--- src/rtl/fpaddsub_normround_pipe.sv ---
// Normalize-and-round back end for a single-precision add/sub datapath.
// S1 registers the normalized mantissa, exponent and G/R/S bits.
// S2 rounds to nearest even, detects overflow/underflow and registers the
// packed IEEE-754 result together with its flags.
// Optional feature: define FPADDSUB_INEXACT_FLAG_EN to add the Inexact output.
module fpaddsub_normround_pipe (
  input  logic        clk,
  input  logic        rst_n,
  input  logic        in_valid,
  output logic        in_ready,
  input  logic [24:0] Sum,
  input  logic        GuardBit,
  input  logic        RoundBit,
  input  logic        StickyBit,
  input  logic        Sign,
  input  logic [7:0]  Emax,
  output logic        out_valid,
  input  logic        out_ready,
  output logic [31:0] Result,
  output logic        Overflow,
  output logic        Underflow,
  output logic        Zero
`ifdef FPADDSUB_INEXACT_FLAG_EN
  ,
  output logic        Inexact
`endif
);

  // Handshake control
  logic s1_valid_q, s1_valid_d;
  logic s2_valid_q, s2_valid_d;
  logic s1_load;
  logic s2_load;

  // S1 state: normalized operand
  logic [23:0]       s1_mant_q;
  logic              s1_g_q;
  logic              s1_r_q;
  logic              s1_s_q;
  logic              s1_sign_q;
  logic              s1_zero_q;
  logic signed [9:0] s1_exp_q;

  // Normalizer combinational results
  logic [4:0]        lz;
  logic [25:0]       norm_shift;
  logic [23:0]       norm_mant;
  logic              norm_g;
  logic              norm_r;
  logic              norm_s;
  logic              norm_zero;
  logic signed [9:0] norm_exp;

  // Rounder combinational results
  logic              rnd_inc;
  logic              rnd_carry;
  logic [22:0]       rnd_frac;
  logic signed [9:0] rnd_exp;
  logic [31:0]       pack_result;
  logic              pack_ovf;
  logic              pack_unf;
  logic              pack_zero;

  // S2 state: packed result and flags
  logic [31:0] result_q;
  logic        ovf_q;
  logic        unf_q;
  logic        zero_q;

`ifdef FPADDSUB_INEXACT_FLAG_EN
  logic pack_inexact;
  logic inexact_q;
`endif

  // Accept whenever S1 is free or will move on this cycle.
  assign in_ready = ~s1_valid_q | ~s2_valid_q | out_ready;
  assign s1_load  = in_valid & in_ready;
  assign s2_load  = s1_valid_q & (~s2_valid_q | out_ready);

  // Next-state of the two stage valid bits
  always_comb begin
    s1_valid_d = s1_valid_q;
    if (s1_load) begin
      s1_valid_d = 1'b1;
    end else if (s2_load) begin
      s1_valid_d = 1'b0;
    end

    s2_valid_d = s2_valid_q;
    if (s2_load) begin
      s2_valid_d = 1'b1;
    end else if (out_ready) begin
      s2_valid_d = 1'b0;
    end
  end

  // Leading-zero count of Sum[23:0]; 24 when all zero
  always_comb begin
    lz = 5'd24;
    for (int i = 0; i < 24; i++) begin
      if (Sum[i]) begin
        lz = 5'(23 - i);
      end
    end
  end

  // G then R are shifted into the mantissa, zeros after that.
  assign norm_shift = {Sum[23:0], GuardBit, RoundBit} << lz;

  // Normalize: right shift by one on carry, otherwise left shift by lz
  always_comb begin
    norm_zero = (Sum == 25'd0) & ~GuardBit & ~RoundBit & ~StickyBit;
    if (Sum[24]) begin
      norm_mant = Sum[24:1];
      norm_g    = Sum[0];
      norm_r    = GuardBit;
      norm_s    = RoundBit | StickyBit;
      norm_exp  = $signed({2'b00, Emax}) + 10'sd1;
    end else begin
      norm_mant = norm_shift[25:2];
      norm_g    = norm_shift[1];
      norm_r    = norm_shift[0];
      norm_s    = StickyBit;
      norm_exp  = $signed({2'b00, Emax}) - $signed({5'b00000, lz});
    end
  end

  // S1 register
  always_ff @(posedge clk or negedge rst_n) begin
    if (!rst_n) begin
      s1_valid_q <= 1'b0;
      s1_mant_q  <= 24'd0;
      s1_g_q     <= 1'b0;
      s1_r_q     <= 1'b0;
      s1_s_q     <= 1'b0;
      s1_sign_q  <= 1'b0;
      s1_zero_q  <= 1'b0;
      s1_exp_q   <= 10'sd0;
    end else begin
      s1_valid_q <= s1_valid_d;
      if (s1_load) begin
        s1_mant_q <= norm_mant;
        s1_g_q    <= norm_g;
        s1_r_q    <= norm_r;
        s1_s_q    <= norm_s;
        s1_sign_q <= Sign;
        s1_zero_q <= norm_zero;
        s1_exp_q  <= norm_exp;
      end
    end
  end

  // Round to nearest even; an all-ones mantissa carries into the exponent
  // and the 23-bit fraction wraps to zero, i.e. mantissa 0x800000.
  assign rnd_inc   = s1_g_q & (s1_r_q | s1_s_q | s1_mant_q[0]);
  assign rnd_carry = rnd_inc & (&s1_mant_q);
  assign rnd_frac  = s1_mant_q[22:0] + {22'd0, rnd_inc};
  assign rnd_exp   = s1_exp_q + $signed({9'd0, rnd_carry});

  // Pack the result and resolve the exceptional cases
  always_comb begin
    pack_result = {s1_sign_q, rnd_exp[7:0], rnd_frac};
    pack_ovf    = 1'b0;
    pack_unf    = 1'b0;
    pack_zero   = 1'b0;
    if (s1_zero_q) begin
      pack_result = 32'h0000_0000;
      pack_zero   = 1'b1;
    end else if (rnd_exp >= 10'sd255) begin
      pack_result = {s1_sign_q, 8'hFF, 23'd0};
      pack_ovf    = 1'b1;
    end else if (rnd_exp <= 10'sd0) begin
      // Denormals are flushed to a signed zero.
      pack_result = {s1_sign_q, 31'd0};
      pack_unf    = 1'b1;
      pack_zero   = 1'b1;
    end
  end

`ifdef FPADDSUB_INEXACT_FLAG_EN
  // Any discarded bit or exceptional clamp makes the result inexact.
  assign pack_inexact = ~s1_zero_q & (s1_g_q | s1_r_q | s1_s_q | pack_ovf | pack_unf);
`endif

  // S2 register: holds its contents while the consumer stalls
  always_ff @(posedge clk or negedge rst_n) begin
    if (!rst_n) begin
      s2_valid_q <= 1'b0;
      result_q   <= 32'd0;
      ovf_q      <= 1'b0;
      unf_q      <= 1'b0;
      zero_q     <= 1'b0;
`ifdef FPADDSUB_INEXACT_FLAG_EN
      inexact_q  <= 1'b0;
`endif
    end else begin
      s2_valid_q <= s2_valid_d;
      if (s2_load) begin
        result_q  <= pack_result;
        ovf_q     <= pack_ovf;
        unf_q     <= pack_unf;
        zero_q    <= pack_zero;
`ifdef FPADDSUB_INEXACT_FLAG_EN
        inexact_q <= pack_inexact;
`endif
      end
    end
  end

  assign out_valid = s2_valid_q;
  assign Result    = result_q;
  assign Overflow  = ovf_q;
  assign Underflow = unf_q;
  assign Zero      = zero_q;
`ifdef FPADDSUB_INEXACT_FLAG_EN
  assign Inexact   = inexact_q;
`endif

endmodule

--- config.mk ---
export PLATFORM = asap7
export DESIGN_NAME = fpaddsub_normround_pipe
export DESIGN_NICKNAME = d
export VERILOG_FILES = /design/src/rtl/fpaddsub_normround_pipe.sv
export SDC_FILE = /design/constraint.sdc
export NUM_CORES = 1
export LEC_CHECK = 0
export BUFFER_PORTS_ARGS = -buffer_cell BUFx4_ASAP7_75t_R
export CELL_PAD_IN_SITES_DETAIL_PLACEMENT = 0
export CELL_PAD_IN_SITES_GLOBAL_PLACEMENT = 2
export CORE_UTILIZATION = 32
export CORNER = TC
export CTS_BUF_LIST = BUFx8_ASAP7_75t_R BUFx16f_ASAP7_75t_R
export CTS_CLUSTER_SIZE = 24
export DETAILED_ROUTE_END_ITERATION = 10
export PLACE_DENSITY = 0.75
export SYNTH_ARGS = -nofsm -noshare
export SYNTH_HDL_FRONTEND = slang
export SYNTH_SLANG_ARGS = --single-unit
--- constraint.sdc ---
# times in ps, capacitances in fF
create_clock -name clk -period 530 [get_ports clk]
set_input_delay 79.5 -clock clk [delete_from_list [all_inputs] [get_ports clk]]
set_output_delay 79.5 -clock clk [all_outputs]
set_load 0.5 [all_outputs]
Yosys cells after proc, flatten, opt, wreduce, memory -nomap -nowiden
Cells that the tools add are included.
W data, S select, Z words.

cells by class
  add/sub/neg operators = 4
  order comparisons = 2
  shifts and indexed selects = 1
  muxes and demuxes = 42
  bitwise operators = 18
  reduce and logical (&&, ||, !) cells = 4

operators with widths
  operator               number
  $mux W5                23
  $mux W31               2
  $mux W32               1
  $shl A26 B5 Y26        1
  $logic_not A25 Y1      1
  $mux W24               1
  $reduce_and A24 Y1     1
  $add A23 B1 Y23        1
  $mux W1                13
  $add A10 B2 Y10        1
  $ge A10 B9 Y1 const B  1
  $le A10 B1 Y1 const B  1
  $mux W10               1
  $add A8 B1 Y9 const B  1
  $sub A8 B5 Y9          1
  $and A1 B1 Y1          7
  $or A1 B1 Y1           6
  $not A1 Y1             5
  $mux W4                1
  $reduce_bool A2 Y1     2

storage, ports and cells
  register bits after elaboration = 76
  input bits = 41
  word-level logic and storage cells = 84

Depth between registers and ports, before layout
Gate-level depths: netlist of the first run.

  depth in word-level cells = 26
  depth in mapped cells = 16

Worst setup path before layout of the first run
OpenSTA, ideal clock, no wires.

  path kind = in2reg
  from = input Sum[16]
  to = register s1_exp_q[4]
  arrival time = 484.8 ps
  required time = 510.8 ps
  path slack = 26.0 ps
  stages = 16
  path through = BUFx2 > OR4x1 > AO21x1 > AND4x1 > OA21x2 > INVx1 > BUFx2 > BUFx2 > FAx1 > INVx1 > MAJx2 > AO21x1 > XNOR2x2 > OA21x2 > XNOR2x2 > AO21x1

between the ends
  cells in the longest elaborated chain, start to end = 10

RTL lines
  element                 RTL line  RTL
  start: declaration      11        input logic [24:0] Sum,
  $mux W5 (8 in series)   101       if (Sum[i]) begin
  $sub A8 B5 Y9           124       norm_exp = $signed({2'b00, Emax}) - $signed({5'b00000, lz});
  $mux W10                113       if (Sum[24]) begin
  end signal: assignment  148       s1_exp_q <= norm_exp;
  end: declaration        42        logic signed [9:0] s1_exp_q;

Every way passes these cells.
A chain may end at the register's enable or synchronous reset.

Worst setup path after layout of the first run
  from = register s1_mant_q[9]
  to = register result_q[10] (netlist: Result[10])

between the ends
  cells in the longest elaborated chain, start to end = 7

RTL lines
  element                   RTL line  RTL
  start: declaration        36        logic [23:0] s1_mant_q;
  start signal: assignment  142       s1_mant_q <= norm_mant;
  $reduce_and A24 Y1        156       assign rnd_carry = rnd_inc & (&s1_mant_q);
  $and A1 B1 Y1             156
  $add A10 B2 Y10           158       assign rnd_exp = s1_exp_q + $signed({9'd0, rnd_carry});
  $le A10 B1 Y1             172       end else if (rnd_exp <= 10'sd0) begin
  $mux W31                  172
  $mux W31 (*)              169       end else if (rnd_exp >= 10'sd255) begin
  $mux W32 (*)              166       if (s1_zero_q) begin
  end signal: assignment    199       result_q <= pack_result;
  end: declaration          65        logic [31:0] result_q;

Every way passes the cells marked *; elsewhere a longest branch is shown, timed or not.

==> impl_metrics.csv, run 1 <==
group,metric,value,unit
die,dieArea,359,um^2
sta,finClkSkew,3.84,ps
sta,fin_ws,42.1,ps
cts,cts-root-buf,"BUFx8",
cts,clockBufferDepth,2,
routing,drt_iter0_drc,208,
die,core_region_area,283,um^2
flow_run,drv_cap,0,
outcome,status,"completed",
global_routing,grt_pass1_wl,3690,um
power_and_ir_drop,max-vdd-ir-drop,1.56,mV
global_routing,grt_use_total,0.0802,
cts,holdBufCountCts,0,
routing,first_pass_iters,4,
cts,cts_tree,"done",
routing,wl_per_cell,2.46,um
placement,port-buffer-count,77,
layout,drive_gt1_frac,0.310,
cts,clk_pin_slew,17,ps
routing,m2Wirelength,1060,um
die,pin_count,78,
die,start_util,0.325,
placement,dp_hpwl,1880,um
cts,cts_max_level,3,
routing,vias,7526,
die,rows,62,
cts,clock_latency,54,ps
power_and_ir_drop,p_per_area,5230,nW/um^2
critical_path,cp_common_cell,"OR5x1",
synthesis,ys_seq_area_frac,0.313,
cts,cts_sinks,76,
layout,areaGrowthSynthToFinish,15.4,%
sta,rsz0062_at_grt,"false",
routing,wl_m3,1130,um
critical_path,cp_num_buf_inv,0,
synthesis,synthArstFlopShare,1.00,
sta,tightestPinTransition,203,ps
routing,route.detailed.drc,0,
sta,relSlewSlack,0.365,
min_path,hp-class,"input pin to flop",
layout,nFillCells,1545,
routing,wl_m4,190,um
global_routing,overflow,0,
placement,place_ws,35.0,ps
sta,hold_viol,0,
cts,cts_resized,0,
critical_path,cp_slowest_stage_delay,76,ps
critical_path,crit_path_start_kind,"flop",
cts,numCtsBuffers,9,
synthesis,synth_cell_type_count,41,
layout,multi_input_area,55.8,um^2
placement,gp_congestion,0.594,
routing,via_per_inst,7.62,
sta,setup_viol,0,
routing,routed_wl,2430,um
critical_path,critPathTopFamily,"simple AND/OR/NAND/NOR gates",
layout,n_antenna_cell,0,
sta,period_minus_slack,488,ps
synthesis,ys.warnings.count,1,
critical_path,cp.required,578,ps
synthesis,synth_area_per_cell,0.125,um^2
synthesis,postSynthRegisterBits,76,
power_and_ir_drop,leakage,75.6,nW
layout,nNetsFinal,902,
die,die_h,19.0,um
critical_path,worstPathCellList,"OR5x1, OR5x1, OR5x1, OR3x1, OR2x2, NAND2x1, AO21x2, NOR2x2, AND2x4, AO32x1",
sta,tns,0,ps
routing,ant_nets,0,
global_routing,grt_pass1_vias,6540,
sta,post-route-period-util,0.920,
synthesis,netlist_instances,734,
sta,slew_violations,0,
layout,finalInstanceArea,106,um^2
layout,seqCellArea,28.8,um^2
critical_path,cp_max_fo,17,
critical_path,path_class,"flop to flop",
sta,fmax,2050,MHz
global_routing,grt_max_degree,77,
critical_path,worstSetupEndpointType,"flop",
cts,post_cts.repair.setup_buffers,0,
critical_path,cp.arrival,536,ps
synthesis,synth_ff_type,"DFFASRHQNx1",
die,die_w,19.0,um
critical_path,cpMaxStageDelayCell,"DFFASRHQNx1",
synthesis,syn-cell-area,92.0,um^2
placement,place_area,104,um^2
## layer usage
| layer | vias to the layer above | GRT usage | share of wire |
|---|---|---|---|
| M4 | 42 | 0.0199 | 0.078 |
| M2 | 4302 | 0.204 | 0.43 |
| M1 | 2831 | - | - |
| M5 | 0 | 0.0163 | 0.020 |
| M6 | 0 | 0 | 0 |
| M3 | 351 | 0.152 | 0.47 |
| M7 | - | 0 | 0 |
## area by class of cell
type,count,share of cell area
clock buffer,10,0.0165
clock inverter,5,0.00247
inverter,76,0.0313
multi-input combinational,527,0.525
sequential,76,0.271
tap,124,0.0340
tie,76,0.0313
timing repair buffer,94,0.0885
## logic make-up (layout without fill, tap and decap cells)
logic type	count (synthesis)	after routing	share of synthesized area
xor gates and xnor gates	23	23	0.0402
DFF	76	76	0.313
adders and majority gates	2	2	0.00364
and+or+nand+nor	254	254	0.250
other	1	76	0.000475
AOI/OAI and AO/OA	248	248	0.312
buffers and inverters	130	185	0.0806
## per-stage QoR
step           power [mW]  utilization  cells  hold slack, ps
6_report            0.556        0.376    988            42.1
3_3_place_gp        0.435        0.368    973            57.2
4_1_cts             0.558        0.376    988            42.0
5_1_grt             0.576        0.376    988            40.8
2_1_floorplan       0.367            -    809            54.8
3_5_place_dp        0.435        0.368    973            57.8
## worst paths after layout
path / from / end / slack [ps] / cells past startpoint
max in group asynchronous: rst_n / s1_exp_q[2] / 423 / 1
min in group asynchronous: rst_n / Result[6] / 52 / 1
max reg2reg: s1_mant_q[9] / Result[10] / 42 / 10
min reg2reg: Result[31] / Result[31] / 57 / 1
min: out_ready / out_valid / 42 / 2
max: s1_mant_q[9] / Result[10] / 42 / 10
## cell usage in the layout, fill, tap and decap left out, types with 21 or more instances in the layout
cell / instances
INVx1: 79
BUFx4: 77
DFFASRHQNx1: 76
TIEHIx1: 76
AO21x1: 59
OR3x1: 58
OA21x2: 53
AND3x1: 44
NAND2x1: 43
AO32x1: 32
OR2x2: 29
OAI21x1: 24
AND2x2: 22
OA211x2: 21
## cell usage after synthesis (3+ instances only)
cell type	n	area (um^2)
AOI211x1	5	0.875
OAI21x1	24	2.80
AND3x1	44	3.85
DFFASRHQNx1	76	28.8
OR5x1	6	0.700
AOI221x1	6	1.22
NAND2x1	43	3.76
OA21x2	53	5.41
NOR2x1	18	1.57
AOI22x1	5	0.729
OA211x2	21	2.45
OR2x2	29	2.54
AND2x2	22	1.92
AO31x2	5	1.17
AO221x1	15	2.19
OR4x1	16	1.63
AO32x1	32	3.73
XNOR2x2	9	1.44
AO21x1	59	5.16
AOI21x1	15	1.75
BUFx2	51	3.72
AND4x1	11	1.12
OR3x1	58	5.07
XOR2x2	13	2.08
AND5x1	3	0.350
INVx1	76	3.32
## power by group
part | switching, mW | internal, mW
clock | 0.0588 | 0.0661
combinational | 0.103 | 0.116
sequential | 0.0253 | 0.186
total | 0.187 | 0.368
## flip-flops by register name, summed over array words and instances, names as in the netlist
name and count:
s1_zero_q 1, Overflow 1, Underflow 1, s1_sign_q 1, s1_exp_q 10, Zero 1
s1_r_q 1, out_valid 1, s1_g_q 1, s1_mant_q 24, Result 32, s1_valid_q 1
s1_s_q 1
Note: power is estimated with default switching activity, not from simulation.
==> inputs of run 2 (changes only) <==
Settings changed: CELL_PAD_IN_SITES_DETAIL_PLACEMENT 0 to 1.
==> impl_metrics.csv, run 2 (synthesis results as in run 1) <==
group,metric,value,unit
layout,nFillCells,1762,
critical_path,cp_num_buf_inv,0,
sta,fin_ws,41.9,ps
sta,tns,0,ps
power_and_ir_drop,leakage,76.0,nW
layout,final_cell_mix,"INVx1, BUFx4, DFFASRHQNx1, TIEHIx1, AO21x1",
critical_path,cp_common_cell,"OR5x1",
critical_path,cpMaxStageDelayCell,"DFFASRHQNx1",
sta,setup_viol,0,
routing,wl_per_cell,2.54,um
cts,cts_sinks,76,
critical_path,cp_max_fo,17,
cts,clock_latency,55,ps
flow_run,drv_cap,0,
sta,slew_violations,0,
layout,n_antenna_cell,0,
routing,routed_wl,2510,um
critical_path,crit_path_start_kind,"flop",
sta,tightestPinTransition,257,ps
critical_path,path_class,"flop to flop",
cts,cts_resized,0,
critical_path,worstSetupEndpointType,"flop",
placement,place_ws,35.7,ps
critical_path,worstPathCellList,"OR5x1, OR5x1, OR5x1, OR3x1, OR2x2, NAND2x1, AO21x2, NOR2x2, AND2x4, AO32x1",
die,die_w,19.0,um
die,start_util,0.325,
routing,route.detailed.drc,0,
global_routing,overflow,0,
sta,rsz0062_at_grt,"false",
cts,post_cts.repair.setup_buffers,0,
cts,numCtsBuffers,9,
sta,relSlewSlack,0.197,
sta,finClkSkew,4.32,ps
layout,largest_register_ffs,32,
cts,cts_tree,"done",
global_routing,grt_max_degree,77,
placement,dp_hpwl,1920,um
cts,clk_pin_slew,18,ps
global_routing,grt_pass1_vias,6817,
die,rows,62,
sta,period_minus_slack,488,ps
power_and_ir_drop,p_per_area,5320,nW/um^2
cts,holdBufCountCts,0,
routing,first_pass_iters,3,
die,core_region_area,283,um^2
power_and_ir_drop,max-vdd-ir-drop,1.46,mV
routing,ant_nets,0,
min_path,hp-class,"input pin to asynchronous set/reset pin",
layout,layout_commonest_cell,"INVx1",
sta,fmax,2050,MHz
sta,post-route-period-util,0.921,
critical_path,critPathTopFamily,"simple AND/OR/NAND/NOR gates",
layout,areaGrowthSynthToFinish,15.7,%
outcome,status,"completed",
routing,drt_iter0_drc,267,
sta,hold_viol,0,
die,die_h,19.0,um
placement,gp_congestion,0.594,
placement,port-buffer-count,77,
cts,clockBufferDepth,2,
layout,drive_gt1_frac,0.312,
routing,via_per_inst,7.57,
die,pin_count,78,
critical_path,cp_slowest_stage_delay,76,ps
global_routing,grt_pass1_wl,3880,um
global_routing,grt_use_total,0.0841,
cts,cts_max_level,3,
critical_path,cp.arrival,535,ps
critical_path,cp.required,577,ps
routing,vias,7488,
layout,nNetsFinal,902,
die,dieArea,359,um^2
cts,cts-root-buf,"BUFx8",
## run 2: cell count changes in the layout (fill, tap and decap cells not counted)
| cell | before | now |
|---|---|---|
| INVx1 | 79 | 78 |
| INVx4 | 0 | 2 |
| INVx2 | 1 | 0 |
| BUFx8 | 10 | 11 |
## run 2: cell type report
cell class / instances / area [um^2] / area share
sequential: 76 / 28.8 / 0.271
tie: 76 / 3.32 / 0.0312
clock inverter: 5 / 0.335 / 0.00315
timing repair buffer: 94 / 9.40 / 0.0883
inverter: 76 / 3.32 / 0.0312
tap: 124 / 3.62 / 0.0340
clock buffer: 11 / 1.92 / 0.0181
multi-input combinational: 527 / 55.8 / 0.524
## run 2: final timing paths
kind                       cells past startpoint           to         start  slack [ps]
setup / recovery                              10    Result[5]  s1_mant_q[9]          42
hold / removal                                 1    Result[8]         rst_n          39
setup reg to reg                              10    Result[5]  s1_mant_q[9]          42
hold reg to reg                                1   Result[31]    Result[31]          57
max in group asynchronous                      1  s1_exp_q[2]         rst_n         406
min in group clk                               2    out_valid     out_ready          41
## run 2: layer usage
layer | up-vias | GRT usage | wire length (um)
M7 | - | 0 | 0
M6 | 0 | 0 | 0
M5 | 0 | 0.0161 | 41
M4 | 37 | 0.0184 | 173
M3 | 343 | 0.161 | 1180
M2 | 4276 | 0.215 | 1110
M1 | 2832 | - | -
## run 2: metrics by stage
stage          cells   util  power, mW  hold WS (ps)  area, um^2
2_1_floorplan    809      -      0.367          54.8        95.3
3_3_place_gp     973  0.368      0.435          57.2         104
3_5_place_dp     973  0.368      0.436          57.3         104
4_1_cts          989  0.376      0.571          40.0         106
5_1_grt          989  0.376      0.589          38.7         106
6_report         989  0.376      0.567          38.7         106
## run 2: report_power, final
group | switching, mW | total [mW] | internal, mW
sequential | 0.0255 | 0.212 | 0.186
clock | 0.0621 | 0.135 | 0.0734
combinational | 0.104 | 0.220 | 0.116
